`src/rtl/ascon_pack.sv`:
```
// Shared types and round constants for the ASCON AEAD encryption sequencer.
package ascon_pack;

    typedef enum logic [2:0] {
        ST_IDLE    = 3'd0,
        ST_INIT    = 3'd1,
        ST_WAIT_AD = 3'd2,
        ST_AD      = 3'd3,
        ST_WAIT_PT = 3'd4,
        ST_PT      = 3'd5,
        ST_FINAL   = 3'd6,
        ST_DONE    = 3'd7
    } type_fsm_state;

    localparam logic [3:0] ROUND_FIRST_P12 = 4'd0;
    localparam logic [3:0] ROUND_FIRST_P6  = 4'd6;
    localparam logic [3:0] ROUND_LAST      = 4'd11;

    // A block count of zero is processed as a single block.
    function automatic logic [3:0] clamp_blocks(input logic [3:0] n);
        return (n == 4'd0) ? 4'd1 : n;
    endfunction

endpackage

```
`src/rtl/round_counter.sv`:
```
// Permutation round index: synchronous load of the p12 or p6 start round, then counts up.
module round_counter
    import ascon_pack::*;
(
    input  logic       clock_i,
    input  logic       reset_i,
    input  logic       en_i,
    input  logic       load_i,
    input  logic       load_p6_i,
    output logic [3:0] count_o
);

    logic [3:0] count_q;

    // Load has priority over counting.
    always_ff @(posedge clock_i or posedge reset_i) begin
        if (reset_i) begin
            count_q <= ROUND_FIRST_P12;
        end else if (load_i) begin
            count_q <= load_p6_i ? ROUND_FIRST_P6 : ROUND_FIRST_P12;
        end else if (en_i) begin
            count_q <= count_q + 4'd1;
        end else begin
            count_q <= count_q;
        end
    end

    assign count_o = count_q;

endmodule

```
`src/rtl/ascon_fsm.sv`:
```
// ASCON AEAD encryption control FSM with registered datapath enables.
// Optional macro ASCON_FSM_ABORT_EN adds abort_i, which returns the FSM to IDLE without a done pulse.
module ascon_fsm
    import ascon_pack::*;
(
    input  logic       clock_i,
    input  logic       reset_i,
    input  logic       start_i,
`ifdef ASCON_FSM_ABORT_EN
    input  logic       abort_i,
`endif
    input  logic [3:0] nb_blocks_i,
    input  logic       data_valid_i,
    output logic       data_ready_o,
    output logic [3:0] counter_o,
    output logic       data_sel_o,
    output logic       en_reg_state_o,
    output logic       en_xor_data_o,
    output logic       en_xor_key_o,
    output logic       en_xor_key_end_o,
    output logic       en_xor_lsb_o,
    output logic       en_cipher_o,
    output logic       en_tag_o,
    output logic       busy_o,
    output logic       done_o
);

    type_fsm_state state_q;
    logic [3:0]    rem_q;
    logic [3:0]    cnt_s;
    logic          cnt_load_s, cnt_p6_s, cnt_en_s;
    logic          abort_s, last_s, first_s, mid_s;
    logic [3:0]    counter_q;
    logic          data_sel_q, en_reg_state_q, en_xor_data_q, en_xor_key_q;
    logic          en_xor_key_end_q, en_xor_lsb_q, en_cipher_q, en_tag_q, busy_q, done_q;

`ifdef ASCON_FSM_ABORT_EN
    assign abort_s = abort_i && (state_q != ST_IDLE);
`else
    assign abort_s = 1'b0;
`endif

    assign last_s  = (cnt_s == ROUND_LAST);
    assign first_s = (cnt_s == ROUND_FIRST_P12);
    assign mid_s   = (cnt_s == ROUND_FIRST_P6);

    round_counter u_round_counter (
        .clock_i   (clock_i),
        .reset_i   (reset_i),
        .en_i      (cnt_en_s),
        .load_i    (cnt_load_s),
        .load_p6_i (cnt_p6_s),
        .count_o   (cnt_s)
    );

    // The counter is loaded on the edge that enters a permutation state and frozen in WAIT states.
    always_comb begin
        cnt_load_s = 1'b0;
        cnt_p6_s   = 1'b0;
        cnt_en_s   = 1'b0;
        if (abort_s) begin
            cnt_load_s = 1'b1;
        end else begin
            case (state_q)
                ST_IDLE:                         cnt_load_s = start_i;
                ST_INIT, ST_AD, ST_PT, ST_FINAL: cnt_en_s   = !last_s;
                ST_WAIT_AD: begin
                    cnt_load_s = data_valid_i;
                    cnt_p6_s   = 1'b1;
                end
                ST_WAIT_PT: begin
                    cnt_load_s = data_valid_i;
                    cnt_p6_s   = (rem_q > 4'd1);
                end
                default:                         cnt_en_s   = 1'b0;
            endcase
        end
    end

    // Outputs are decoded from the current state, so they trail the state register by one edge.
    always_ff @(posedge clock_i or posedge reset_i) begin
        if (reset_i) begin
            state_q          <= ST_IDLE;
            rem_q            <= 4'd0;
            counter_q        <= 4'd0;
            data_sel_q       <= 1'b0;
            en_reg_state_q   <= 1'b0;
            en_xor_data_q    <= 1'b0;
            en_xor_key_q     <= 1'b0;
            en_xor_key_end_q <= 1'b0;
            en_xor_lsb_q     <= 1'b0;
            en_cipher_q      <= 1'b0;
            en_tag_q         <= 1'b0;
            busy_q           <= 1'b0;
            done_q           <= 1'b0;
        end else if (abort_s) begin
            state_q          <= ST_IDLE;
            rem_q            <= 4'd0;
            counter_q        <= 4'd0;
            data_sel_q       <= 1'b0;
            en_reg_state_q   <= 1'b0;
            en_xor_data_q    <= 1'b0;
            en_xor_key_q     <= 1'b0;
            en_xor_key_end_q <= 1'b0;
            en_xor_lsb_q     <= 1'b0;
            en_cipher_q      <= 1'b0;
            en_tag_q         <= 1'b0;
            busy_q           <= 1'b0;
            done_q           <= 1'b0;
        end else begin
            counter_q        <= cnt_s;
            data_sel_q       <= ((state_q == ST_INIT) && !first_s) || (state_q == ST_AD)
                                || (state_q == ST_PT) || (state_q == ST_FINAL);
            en_reg_state_q   <= (state_q == ST_INIT) || (state_q == ST_AD)
                                || (state_q == ST_PT) || (state_q == ST_FINAL);
            en_xor_data_q    <= (((state_q == ST_AD) || (state_q == ST_PT)) && mid_s)
                                || ((state_q == ST_FINAL) && first_s);
            en_xor_key_q     <= (state_q == ST_FINAL) && first_s;
            en_xor_key_end_q <= ((state_q == ST_INIT) || (state_q == ST_FINAL)) && last_s;
            en_xor_lsb_q     <= (state_q == ST_AD) && last_s;
            en_cipher_q      <= ((state_q == ST_PT) && mid_s) || ((state_q == ST_FINAL) && first_s);
            en_tag_q         <= (state_q == ST_FINAL) && last_s;
            busy_q           <= (state_q != ST_IDLE);
            done_q           <= (state_q == ST_DONE);
            case (state_q)
                ST_IDLE: begin
                    if (start_i) begin
                        state_q <= ST_INIT;
                        rem_q   <= clamp_blocks(nb_blocks_i);
                    end else begin
                        state_q <= ST_IDLE;
                    end
                end
                ST_INIT:    state_q <= last_s ? ST_WAIT_AD : ST_INIT;
                ST_WAIT_AD: state_q <= data_valid_i ? ST_AD : ST_WAIT_AD;
                ST_AD:      state_q <= last_s ? ST_WAIT_PT : ST_AD;
                ST_WAIT_PT: begin
                    if (data_valid_i) begin
                        state_q <= (rem_q > 4'd1) ? ST_PT : ST_FINAL;
                    end else begin
                        state_q <= ST_WAIT_PT;
                    end
                end
                ST_PT: begin
                    if (last_s) begin
                        state_q <= ST_WAIT_PT;
                        rem_q   <= rem_q - 4'd1;
                    end else begin
                        state_q <= ST_PT;
                    end
                end
                ST_FINAL:   state_q <= last_s ? ST_DONE : ST_FINAL;
                ST_DONE:    state_q <= ST_IDLE;
                default:    state_q <= ST_IDLE;
            endcase
        end
    end

    assign data_ready_o     = (state_q == ST_WAIT_AD) || (state_q == ST_WAIT_PT);
    assign counter_o        = counter_q;
    assign data_sel_o       = data_sel_q;
    assign en_reg_state_o   = en_reg_state_q;
    assign en_xor_data_o    = en_xor_data_q;
    assign en_xor_key_o     = en_xor_key_q;
    assign en_xor_key_end_o = en_xor_key_end_q;
    assign en_xor_lsb_o     = en_xor_lsb_q;
    assign en_cipher_o      = en_cipher_q;
    assign en_tag_o         = en_tag_q;
    assign busy_o           = busy_q;
    assign done_o           = done_q;

endmodule
```
`config.mk`:
```
export PLATFORM = ihp-sg13g2
export DESIGN_NAME = ascon_fsm
export DESIGN_NICKNAME = d
export VERILOG_FILES = /design/src/rtl/ascon_pack.sv /design/src/rtl/round_counter.sv /design/src/rtl/ascon_fsm.sv
export SDC_FILE = /design/constraint.sdc
export NUM_CORES = 1
export LEC_CHECK = 0
export BUFFER_PORTS_ARGS = -buffer_cell sg13g2_buf_2
export CORE_MARGIN = 25
export CORE_UTILIZATION = 50
export DETAILED_ROUTE_END_ITERATION = 8
export GPL_TIMING_DRIVEN = 0
export PLACE_DENSITY = 0.76
export SLEW_MARGIN = 20
export SYNTH_ARGS = -nofsm -noshare
export SYNTH_HDL_FRONTEND = slang
export SYNTH_SLANG_ARGS = --single-unit
```
`constraint.sdc`:
```
create_clock -name clock_i -period 1 [get_ports clock_i]
set_input_delay 0.2 -clock clock_i [delete_from_list [all_inputs] [get_ports clock_i]]
set_output_delay 0.2 -clock clock_i [all_outputs]
set_load 0.05 [all_outputs]
```
==> impl_metrics.toml, run 1 <==
[run_status]
outcome = "finished, violations left"
violations = "negative setup slack"

[yosys]
synth.lib_cells_used.distinct = 31
synthSimpleGateAreaFrac = 0.294
yosys_most_used_dff = "dfrbpq_1"
ys_warn_count = 1
syn_area_mm2 = 0.00244
synth-compound-area-share = 0.133
synth_xor_area_frac = 0.00594
synth.avg_cell_area_um2 = 16.6
synth_comb_area_leader = "simple AND/OR/NAND/NOR gates"
syn_nets = 155
synthCells = 147
muxShareOfSynthArea = 0.00743
synth-seq-cells = 25
seq_area_frac_synth = 0.502

[placed_design]
hpwl_um = 3640
finalWeightedCongestion = 0.500
numPortBuffers = 22
place_ws_ns = -0.288

[clock_tree]
htreeDepth = 2
root_buffer = "buf_2"
cts_sinks = 25
postCtsHoldBufs = 0
path_clk_slew_ns = 0.08
cts_tree = "done"
clockBufferDepth = 2
clk_latency_ns = 0.21
cts_buffers = 5

[power]
pwr_density_cell_mw_per_mm2 = 1290
p_leak_nw = 109
total_power_mw = 4.35
max-vdd-ir-drop_v = 0.0144

[die]
rows = 18
tap_cells = 0
initial_utilization = 0.519
chipHeight_um = 120
pin_count = 23
core-area_mm2 = 0.00470
die_x_um = 120
die_area_mm2 = 0.0144

[critical_path]
cp_data_arrival_time_ns = 1.21
cp-end-kind = "register"
required_ns = 1.09
cp_max_fo = 6
path_class = "reg2reg"
startpoint_type = "register"
r2r_cells = 7

[final_layout]
layout_common_cells = "buf_1 (36), buf_2 (35), dfrbpq_1 (19), o21ai_1 (12), buf_8 (11)"
layout_commonest_cell = "buf_1"
fillers = 220
num_antenna_cells = 0
nNetsFinal = 236
synthToLayoutAreaGrowth_pct = 37.7
drive_gt1_frac = 0.336

[worst_hold_path]
hold_class = "reg2reg"
hold_depth = 0

[grt]
grt_max_degree = 9
grt_remaining_overflow = 0
antenna_found_initial = 0
grt_pass1_vias = 1258
grt_pass1_wl_um = 8450
grt_use_total = 0.0528

[sta]
max-slew-margin-rel = 0.905
rsz0062_at_grt = "yes"
slew_viol_final = 0
hold_violations = 0
setup_ws_ns = -0.126
drv_fanout = 0
skew_ns = 0.0139
fin_crit_ns = 1.13
setup_viol = 13
period_share = 1.13
max_freq_mhz = 888
tightest_slew_ns = 0.238

[routing]
firstDrtPassIters = 4
routedWlPerCell_um = 26.7
drt-initial-drc-count = 158
drc = 0
routed_wl_um = 6120
num_vias = 1500
drt-vias-per-instance = 6.55
ant_nets = 0

[run]
drv_cap = 0
## report_power, final
group          total (mW)  switching (mW)  internal (mW)
logic                2.06            1.09          0.967
clock network       0.316           0.207          0.110
registers            1.97           0.154           1.82
## state kept, by name, indices dropped and copies added, names as in the netlist
signal                   cells
done_o                       1
en_xor_lsb_o                 1
counter_o                    4
en_xor_data_o                1
data_sel_o                   1
en_xor_key_o                 1
rem_q                        4
en_cipher_o                  1
u_round_counter.count_o      4
busy_o                       1
en_tag_o                     1
en_xor_key_end_o             1
state_q                      3
en_reg_state_o               1
## area by class of cell
class | instances | area [um2] | share of cell area
Multi-Input combinational cell | 108 | 1140 | 0.340
Buffer | 5 | 109 | 0.0324
Timing Repair Buffer | 76 | 773 | 0.230
Sequential cell | 25 | 1240 | 0.368
Clock inverter | 3 | 16.3 | 0.00486
Clock buffer | 5 | 45.4 | 0.0135
Inverter | 7 | 39.9 | 0.0119
## logic make-up (layout without fill, tap and decap cells)
kind of cell	count (synthesis)	count (layout)
AO/OA/AOI/OAI	32	32
XOR/XNOR	1	1
buffers and inverters	14	96
flip-flops	25	25
multiplexers	1	1
AND/OR/NAND/NOR	74	74
## path summary, 6_finish.rpt
check | end | start | slack (ns)
worst min-delay path | counter_o[2]$_DFF_PP0_ | u_round_counter.count_o[2]$_DFFE_PP0P_ | 0.23
worst min register to register | counter_o[2]$_DFF_PP0_ | u_round_counter.count_o[2]$_DFFE_PP0P_ | 0.23
worst max-delay path | u_round_counter.count_o[2]$_DFFE_PP0P_ | state_q[1]$_DFF_PP0_ | -0.13
min in group asynchronous | en_xor_lsb_o$_DFF_PP0_ | reset_i | 0.35
max in group asynchronous | en_xor_key_end_o$_DFF_PP0_ | reset_i | 0.11
worst max register to register | u_round_counter.count_o[2]$_DFFE_PP0P_ | state_q[1]$_DFF_PP0_ | -0.13
## Yosys cell counts, types with 5 or more instances
master | count | share of area
inv_1 | 6 | 0.013
nand3_1 | 9 | 0.033
nor2b_1 | 6 | 0.022
or2_1 | 6 | 0.022
nor2_1 | 8 | 0.024
o21ai_1 | 12 | 0.045
nand2_1 | 10 | 0.030
dfrbpq_1 | 25 | 0.50
nand3b_1 | 6 | 0.031
a22oi_1 | 6 | 0.027
nor3_1 | 5 | 0.019
a21o_1 | 5 | 0.026
a21oi_1 | 8 | 0.030
nand2b_1 | 6 | 0.022
## per-layer routing
layer | GRT usage | vias up | wire length, um
Metal5 | 0 | - | 0
Metal4 | 0 | 0 | 706
Metal3 | 0.0676 | 109 | 2360
Metal2 | 0.155 | 690 | 3050
Metal1 | - | 701 | -
## per-stage QoR
| step | instances | TNS, ns | instance area [um2] | utilization | hold slack, ns |
|---|---|---|---|---|---|
| 2_1_floorplan | 147 | 0 | 2440 | - | 0.192 |
| 3_5_place_dp | 181 | -2.41 | 2730 | 0.580 | 0.199 |
| 5_1_grt | 229 | -1.61 | 3360 | 0.715 | 0.240 |
| 6_report | 229 | -0.686 | 3360 | 0.715 | 0.235 |
| 3_3_place_gp | 169 | -0.584 | 2640 | 0.562 | 0.194 |
| 4_1_cts | 207 | -0.496 | 3060 | 0.650 | 0.221 |
## timing repair
item,CTS,global route
setup endpoints to repair,15,16
pin swaps,15,21
setup buffers,19,26
endpoints found under the hold margin,0,0
resized for setup,25,33
gates cloned,0,0
## critical path: stages, from the launching register on
cell,delay [ns]
dfrbpq_2,0.22
buf_8,0.08
buf_1,0.07
buf_2,0.08
mux2_2,0.20
o21ai_1,0.10
nand3b_1,0.13
and4_1,0.12
No activity file was read; power rests on OpenSTA's default activity.
==> run 2, diff against run 1 <==
--- a/config.mk
+++ b/config.mk
@@ -11,7 +11,7 @@
 export DETAILED_ROUTE_END_ITERATION = 8
 export GPL_TIMING_DRIVEN = 0
 export PLACE_DENSITY = 0.76
-export SLEW_MARGIN = 20
+export SLEW_MARGIN = 30
 export SYNTH_ARGS = -nofsm -noshare
 export SYNTH_HDL_FRONTEND = slang
 export SYNTH_SLANG_ARGS = --single-unit
==> constraint.sdc (replaced) <==
create_clock -name clock_i -period 1 [get_ports clock_i]
set_input_delay 0.05 -clock clock_i [delete_from_list [all_inputs] [get_ports clock_i]]
set_output_delay 0.05 -clock clock_i [all_outputs]
set_load 0.05 [all_outputs]
==> impl_metrics.toml, run 2 (same netlist as run 1, synthesis figures left out) <==
[sta]
hold_violations = 0
max_freq_mhz = 960
skew_ns = 0.0117
setup_ws_ns = -0.0417
max-slew-margin-rel = 0.901
drv_fanout = 0
setup_viol = 7
rsz0062_at_grt = "yes"
period_share = 1.04
tightest_slew_ns = 0.249
fin_crit_ns = 1.04
holdWs_ns = 0.112
slew_viol_final = 0
fin_tns_setup_ns = -0.162

[die]
die_area_mm2 = 0.0144
chipHeight_um = 120
rows = 18
pin_count = 23
core-area_mm2 = 0.00470
die_x_um = 120
tap_cells = 0
initial_utilization = 0.519

[critical_path]
path_class = "reg2reg"
cp_data_arrival_time_ns = 1.13
startpoint_type = "register"
cp_max_fo = 4
cp-end-kind = "register"
required_ns = 1.09

[placed_design]
numPortBuffers = 22
finalWeightedCongestion = 0.500
hpwl_um = 3640

[power]
p_clk_frac = 0.076
p_leak_nw = 117
power_frac_comb = 0.445
power_switching_mw = 1.31
total_power_mw = 4.07
seq_power_share = 0.479
power.internal_mw = 2.76
pwr_density_cell_mw_per_mm2 = 1290
max-vdd-ir-drop_v = 0.00523
switching_share = 0.323

[routing]
drc = 0
ant_nets = 0
num_vias = 1346
routedWlPerCell_um = 24.0
routed_wl_um = 5150
drt-initial-drc-count = 192
firstDrtPassIters = 4
drt-vias-per-instance = 6.26

[clock_tree]
path_clk_slew_ns = 0.08
cts_buffers = 5
cts_tree = "done"
postCtsHoldBufs = 0
root_buffer = "buf_2"
clockBufferDepth = 2
clk_latency_ns = 0.20
htreeDepth = 2
cts_sinks = 25

[final_layout]
num_antenna_cells = 0
synthToLayoutAreaGrowth_pct = 29.6
drive_gt1_frac = 0.298
multi_input_area_mm2 = 0.00112
fillers = 227
layout_common_cells = "buf_2 (32), buf_1 (27), dfrbpq_1 (21), o21ai_1 (12), nand2_1 (10)"
regArea_mm2 = 0.00123
layout_commonest_cell = "buf_2"
nNetsFinal = 222
final_util = 0.673

[run_status]
violations = "negative setup slack"
outcome = "finished, violations left"

[grt]
grt_max_degree = 9
grt_pass1_wl_um = 8340
grt_pass1_vias = 1245
antenna_found_initial = 0
grt_remaining_overflow = 0
grt_use_total = 0.0519

[worst_hold_path]
hold_class = "in2reg"

[run]
drv_cap = 0
## run 2: cell types whose count changed in the layout (fill, tap and decap cells not counted), sizes merged
cell  before  now
buf       86   72
## run 2: metal layers
| layer | up-vias | track usage | wire, um |
|---|---|---|---|
| Metal1 | 672 | - | - |
| Metal2 | 604 | 0.149 | 2830 |
| Metal3 | 70 | 0.0686 | 1970 |
| Metal4 | 0 | 0 | 344 |
| Metal5 | - | 0 | 0 |
## run 2: timing repair
action                     4_1_cts  5_1_grt
pin swaps                       13       10
resized for setup               22       20
hold endpoints to repair         0        0
setup buffers                   21       10
setup endpoints to repair       15       15
## run 2: metrics by stage
stage / cells / instance area [um2] / setup slack (ns)
after floorplan: 147 / 2440 / 0.0914
after global placement: 169 / 2640 / -0.0238
after detailed placement: 181 / 2730 / -0.288
after CTS: 208 / 3060 / -0.0977
after global routing: 215 / 3170 / -0.115
final: 215 / 3170 / -0.0417
## run 2: final timing paths
kind                                                        start                      to  depth (start not counted)  slack, ns
hold reg to reg            u_round_counter.count_o[2]$_DFFE_PP0P_  counter_o[2]$_DFF_PP0_                          0       0.23
setup reg to reg                             state_q[1]$_DFF_PP0_    rem_q[2]$_DFFE_PP0P_                          6      -0.04
max in group asynchronous                                 reset_i  en_xor_key_o$_DFF_PP0_                          5       0.28
hold / removal                                     nb_blocks_i[3]    rem_q[3]$_DFFE_PP0P_                          4       0.11
min in group asynchronous                                 reset_i  en_xor_lsb_o$_DFF_PP0_                          3       0.20
setup / recovery                             state_q[1]$_DFF_PP0_    rem_q[2]$_DFFE_PP0P_                          6      -0.04
## run 2: critical path: stages (launching register included)
cell,delay (ns)
dfrbpq_2,0.21
buf_8,0.08
nand3b_1,0.12
buf_1,0.10
or3_1,0.19
a22oi_1,0.13
a21o_1,0.10
## run 2: cell type report
cell class / count / area share
clock inverters: 3 / 0.00516
clock buffers: 5 / 0.0143
inverters: 7 / 0.0126
repair buffers: 62 / 0.198
plain buffers: 5 / 0.0269
flip-flops and latches: 25 / 0.389
multi-input cells: 108 / 0.354
## run 2: power groups by stage
stage                     clock network (mW)  logic (mW)  registers (mW)
after floorplan                            0       0.774            2.18
after global placement                     0        1.28            1.98
after detailed placement                   0        1.39            1.95
after CTS                              0.324        1.67            1.93
after global routing                   0.366        1.96            1.98
final                                  0.311        1.81            1.95
==> run 3, diff against run 2 <==
--- a/config.mk
+++ b/config.mk
@@ -6,7 +6,7 @@
 export NUM_CORES = 1
 export LEC_CHECK = 0
 export BUFFER_PORTS_ARGS = -buffer_cell sg13g2_buf_2
-export CORE_MARGIN = 25
+export CORE_MARGIN = 18
 export CORE_UTILIZATION = 50
 export DETAILED_ROUTE_END_ITERATION = 8
 export GPL_TIMING_DRIVEN = 0
==> constraint.sdc (replaced) <==
create_clock -name clock_i -period 1 [get_ports clock_i]
set_input_delay 0.2 -clock clock_i [delete_from_list [all_inputs] [get_ports clock_i]]
set_output_delay 0.2 -clock clock_i [all_outputs]
set_load 0.05 [all_outputs]
==> impl_metrics.toml, run 3 (same netlist as run 1, synthesis figures left out) <==
[routing]
routedWlPerCell_um = 26.7
drc = 0
drt-vias-per-instance = 6.50
routed_wl_um = 6190
metal3_length_um = 2270
metal2_length_um = 3180
ant_nets = 0
drt-initial-drc-count = 210
firstDrtPassIters = 4
num_vias = 1507
wl_metal4_um = 736

[die]
tap_cells = 0
die_area_mm2 = 0.0112
chipHeight_um = 106
core-area_mm2 = 0.00474
initial_utilization = 0.516
die_x_um = 106
pin_count = 23
rows = 18

[final_layout]
nNetsFinal = 239
synthToLayoutAreaGrowth_pct = 42.1
drive_gt1_frac = 0.310
num_antenna_cells = 0
layout_commonest_cell = "buf_1"
layout.cells.non_filler = 232
layout_common_cells = "buf_1 (38), buf_2 (31), dfrbpq_1 (21), o21ai_1 (12), nand2_1 (10)"

[critical_path]
cp_max_fo = 6
cp_data_arrival_time_ns = 1.19
path_class = "reg2reg"
cp-end-kind = "register"
startpoint_type = "register"
r2r_cells = 7
required_ns = 1.08

[worst_hold_path]
hold_depth = 0
hold_class = "reg2reg"

[placed_design]
hpwl_um = 3520
numPortBuffers = 22
place_inst = 182
finalWeightedCongestion = 0.475

[power]
pwr_density_cell_mw_per_mm2 = 1300
max-vdd-ir-drop_v = 0.0185
total_power_mw = 4.52
p_leak_nw = 113

[sta]
setup_ws_ns = -0.111
period_share = 1.11
max_freq_mhz = 900
setup_viol = 13
max-slew-margin-rel = 0.896
hold_violations = 0
tightest_slew_ns = 0.261
drv_fanout = 0
fin_crit_ns = 1.11
skew_ns = 0.00991
slew_viol_final = 0
rsz0062_at_grt = "yes"

[clock_tree]
cts_buffers = 5
root_buffer = "buf_4"
clk_latency_ns = 0.20
cts_tree = "done"
postCtsHoldBufs = 0
clockBufferDepth = 2
htreeDepth = 2
cts_sinks = 25
path_clk_slew_ns = 0.05

[grt]
grt_pass1_vias = 1292
grt_max_degree = 9
antenna_found_initial = 0
grt_use_total = 0.0704
grt_remaining_overflow = 0
grt_pass1_wl_um = 8550

[run_status]
outcome = "finished, violations left"
violations = "negative setup slack"

[run]
drv_cap = 0
run 3: changes by cell type in the layout (fill, tap and decap cells not counted), sizes merged:
cell	before	now
buf	72	89
run 3: area by class of cell:
| type | count | area, um2 |
|---|---|---|
| fill | 186 | 1270 |
| clock inverter | 3 | 16.3 |
| inverter | 7 | 39.9 |
| multi-input combinational | 108 | 1130 |
| sequential | 25 | 1230 |
| timing repair buffer | 79 | 849 |
| buffer | 5 | 131 |
| clock buffer | 5 | 72.6 |
run 3: worst max-delay path: stages (launching register included):
cell and delay (ns):
dfrbpq_2 0.20, buf_8 0.08, buf_1 0.09, buf_8 0.09
mux2_1 0.19, a22oi_1 0.12, nand3b_1 0.10, and4_1 0.11
run 3: final timing paths:
path	slack, ns	start	end
setup / recovery	-0.11	state_q[1]$_DFF_PP0_	u_round_counter.count_o[1]$_DFFE_PP0P_
hold reg to reg	0.23	u_round_counter.count_o[2]$_DFFE_PP0P_	counter_o[2]$_DFF_PP0_
max in group asynchronous	0.12	reset_i	counter_o[0]$_DFF_PP0_
setup reg to reg	-0.11	state_q[1]$_DFF_PP0_	u_round_counter.count_o[1]$_DFFE_PP0P_
hold / removal	0.23	u_round_counter.count_o[2]$_DFFE_PP0P_	counter_o[2]$_DFF_PP0_
min in group asynchronous	0.33	reset_i	en_xor_lsb_o$_DFF_PP0_
run 3: layer usage:
metal	vias up	share of wire	track usage
Metal1	705	-	-
Metal5	-	0	0
Metal3	115	0.37	0.0901
Metal4	0	0.12	0.00396
Metal2	687	0.51	0.203
run 3: repair_timing:
item                                    4_1_cts  5_1_grt
resized for setup                            25       34
endpoints found under the setup margin       15       24
gates cloned                                  0        0
pin swaps                                    10       24
setup buffers                                20       26
run 3: power breakdown:
| group | total (mW) | internal [mW] | switching, mW |
|---|---|---|---|
| Sequential | 1.97 | 1.82 | 0.148 |
| Combinational | 2.15 | 1.03 | 1.11 |
| Clock | 0.412 | 0.194 | 0.218 |
run 3: per-stage QoR:
| stage | cell area [um2] | TNS (ns) | worst slack, ns | util | hold WS, ns |
|---|---|---|---|---|---|
| global route | 3470 | -1.44 | -0.146 | 0.733 | 0.237 |
| finish | 3470 | -0.593 | -0.111 | 0.733 | 0.229 |
| global placement | 2640 | -0.558 | -0.0238 | 0.558 | 0.194 |
| floorplan | 2440 | 0 | 0.00294 | - | 0.192 |
| CTS | 3090 | -0.433 | -0.0852 | 0.653 | 0.210 |
| detailed placement | 2740 | -2.85 | -0.268 | 0.578 | 0.196 |
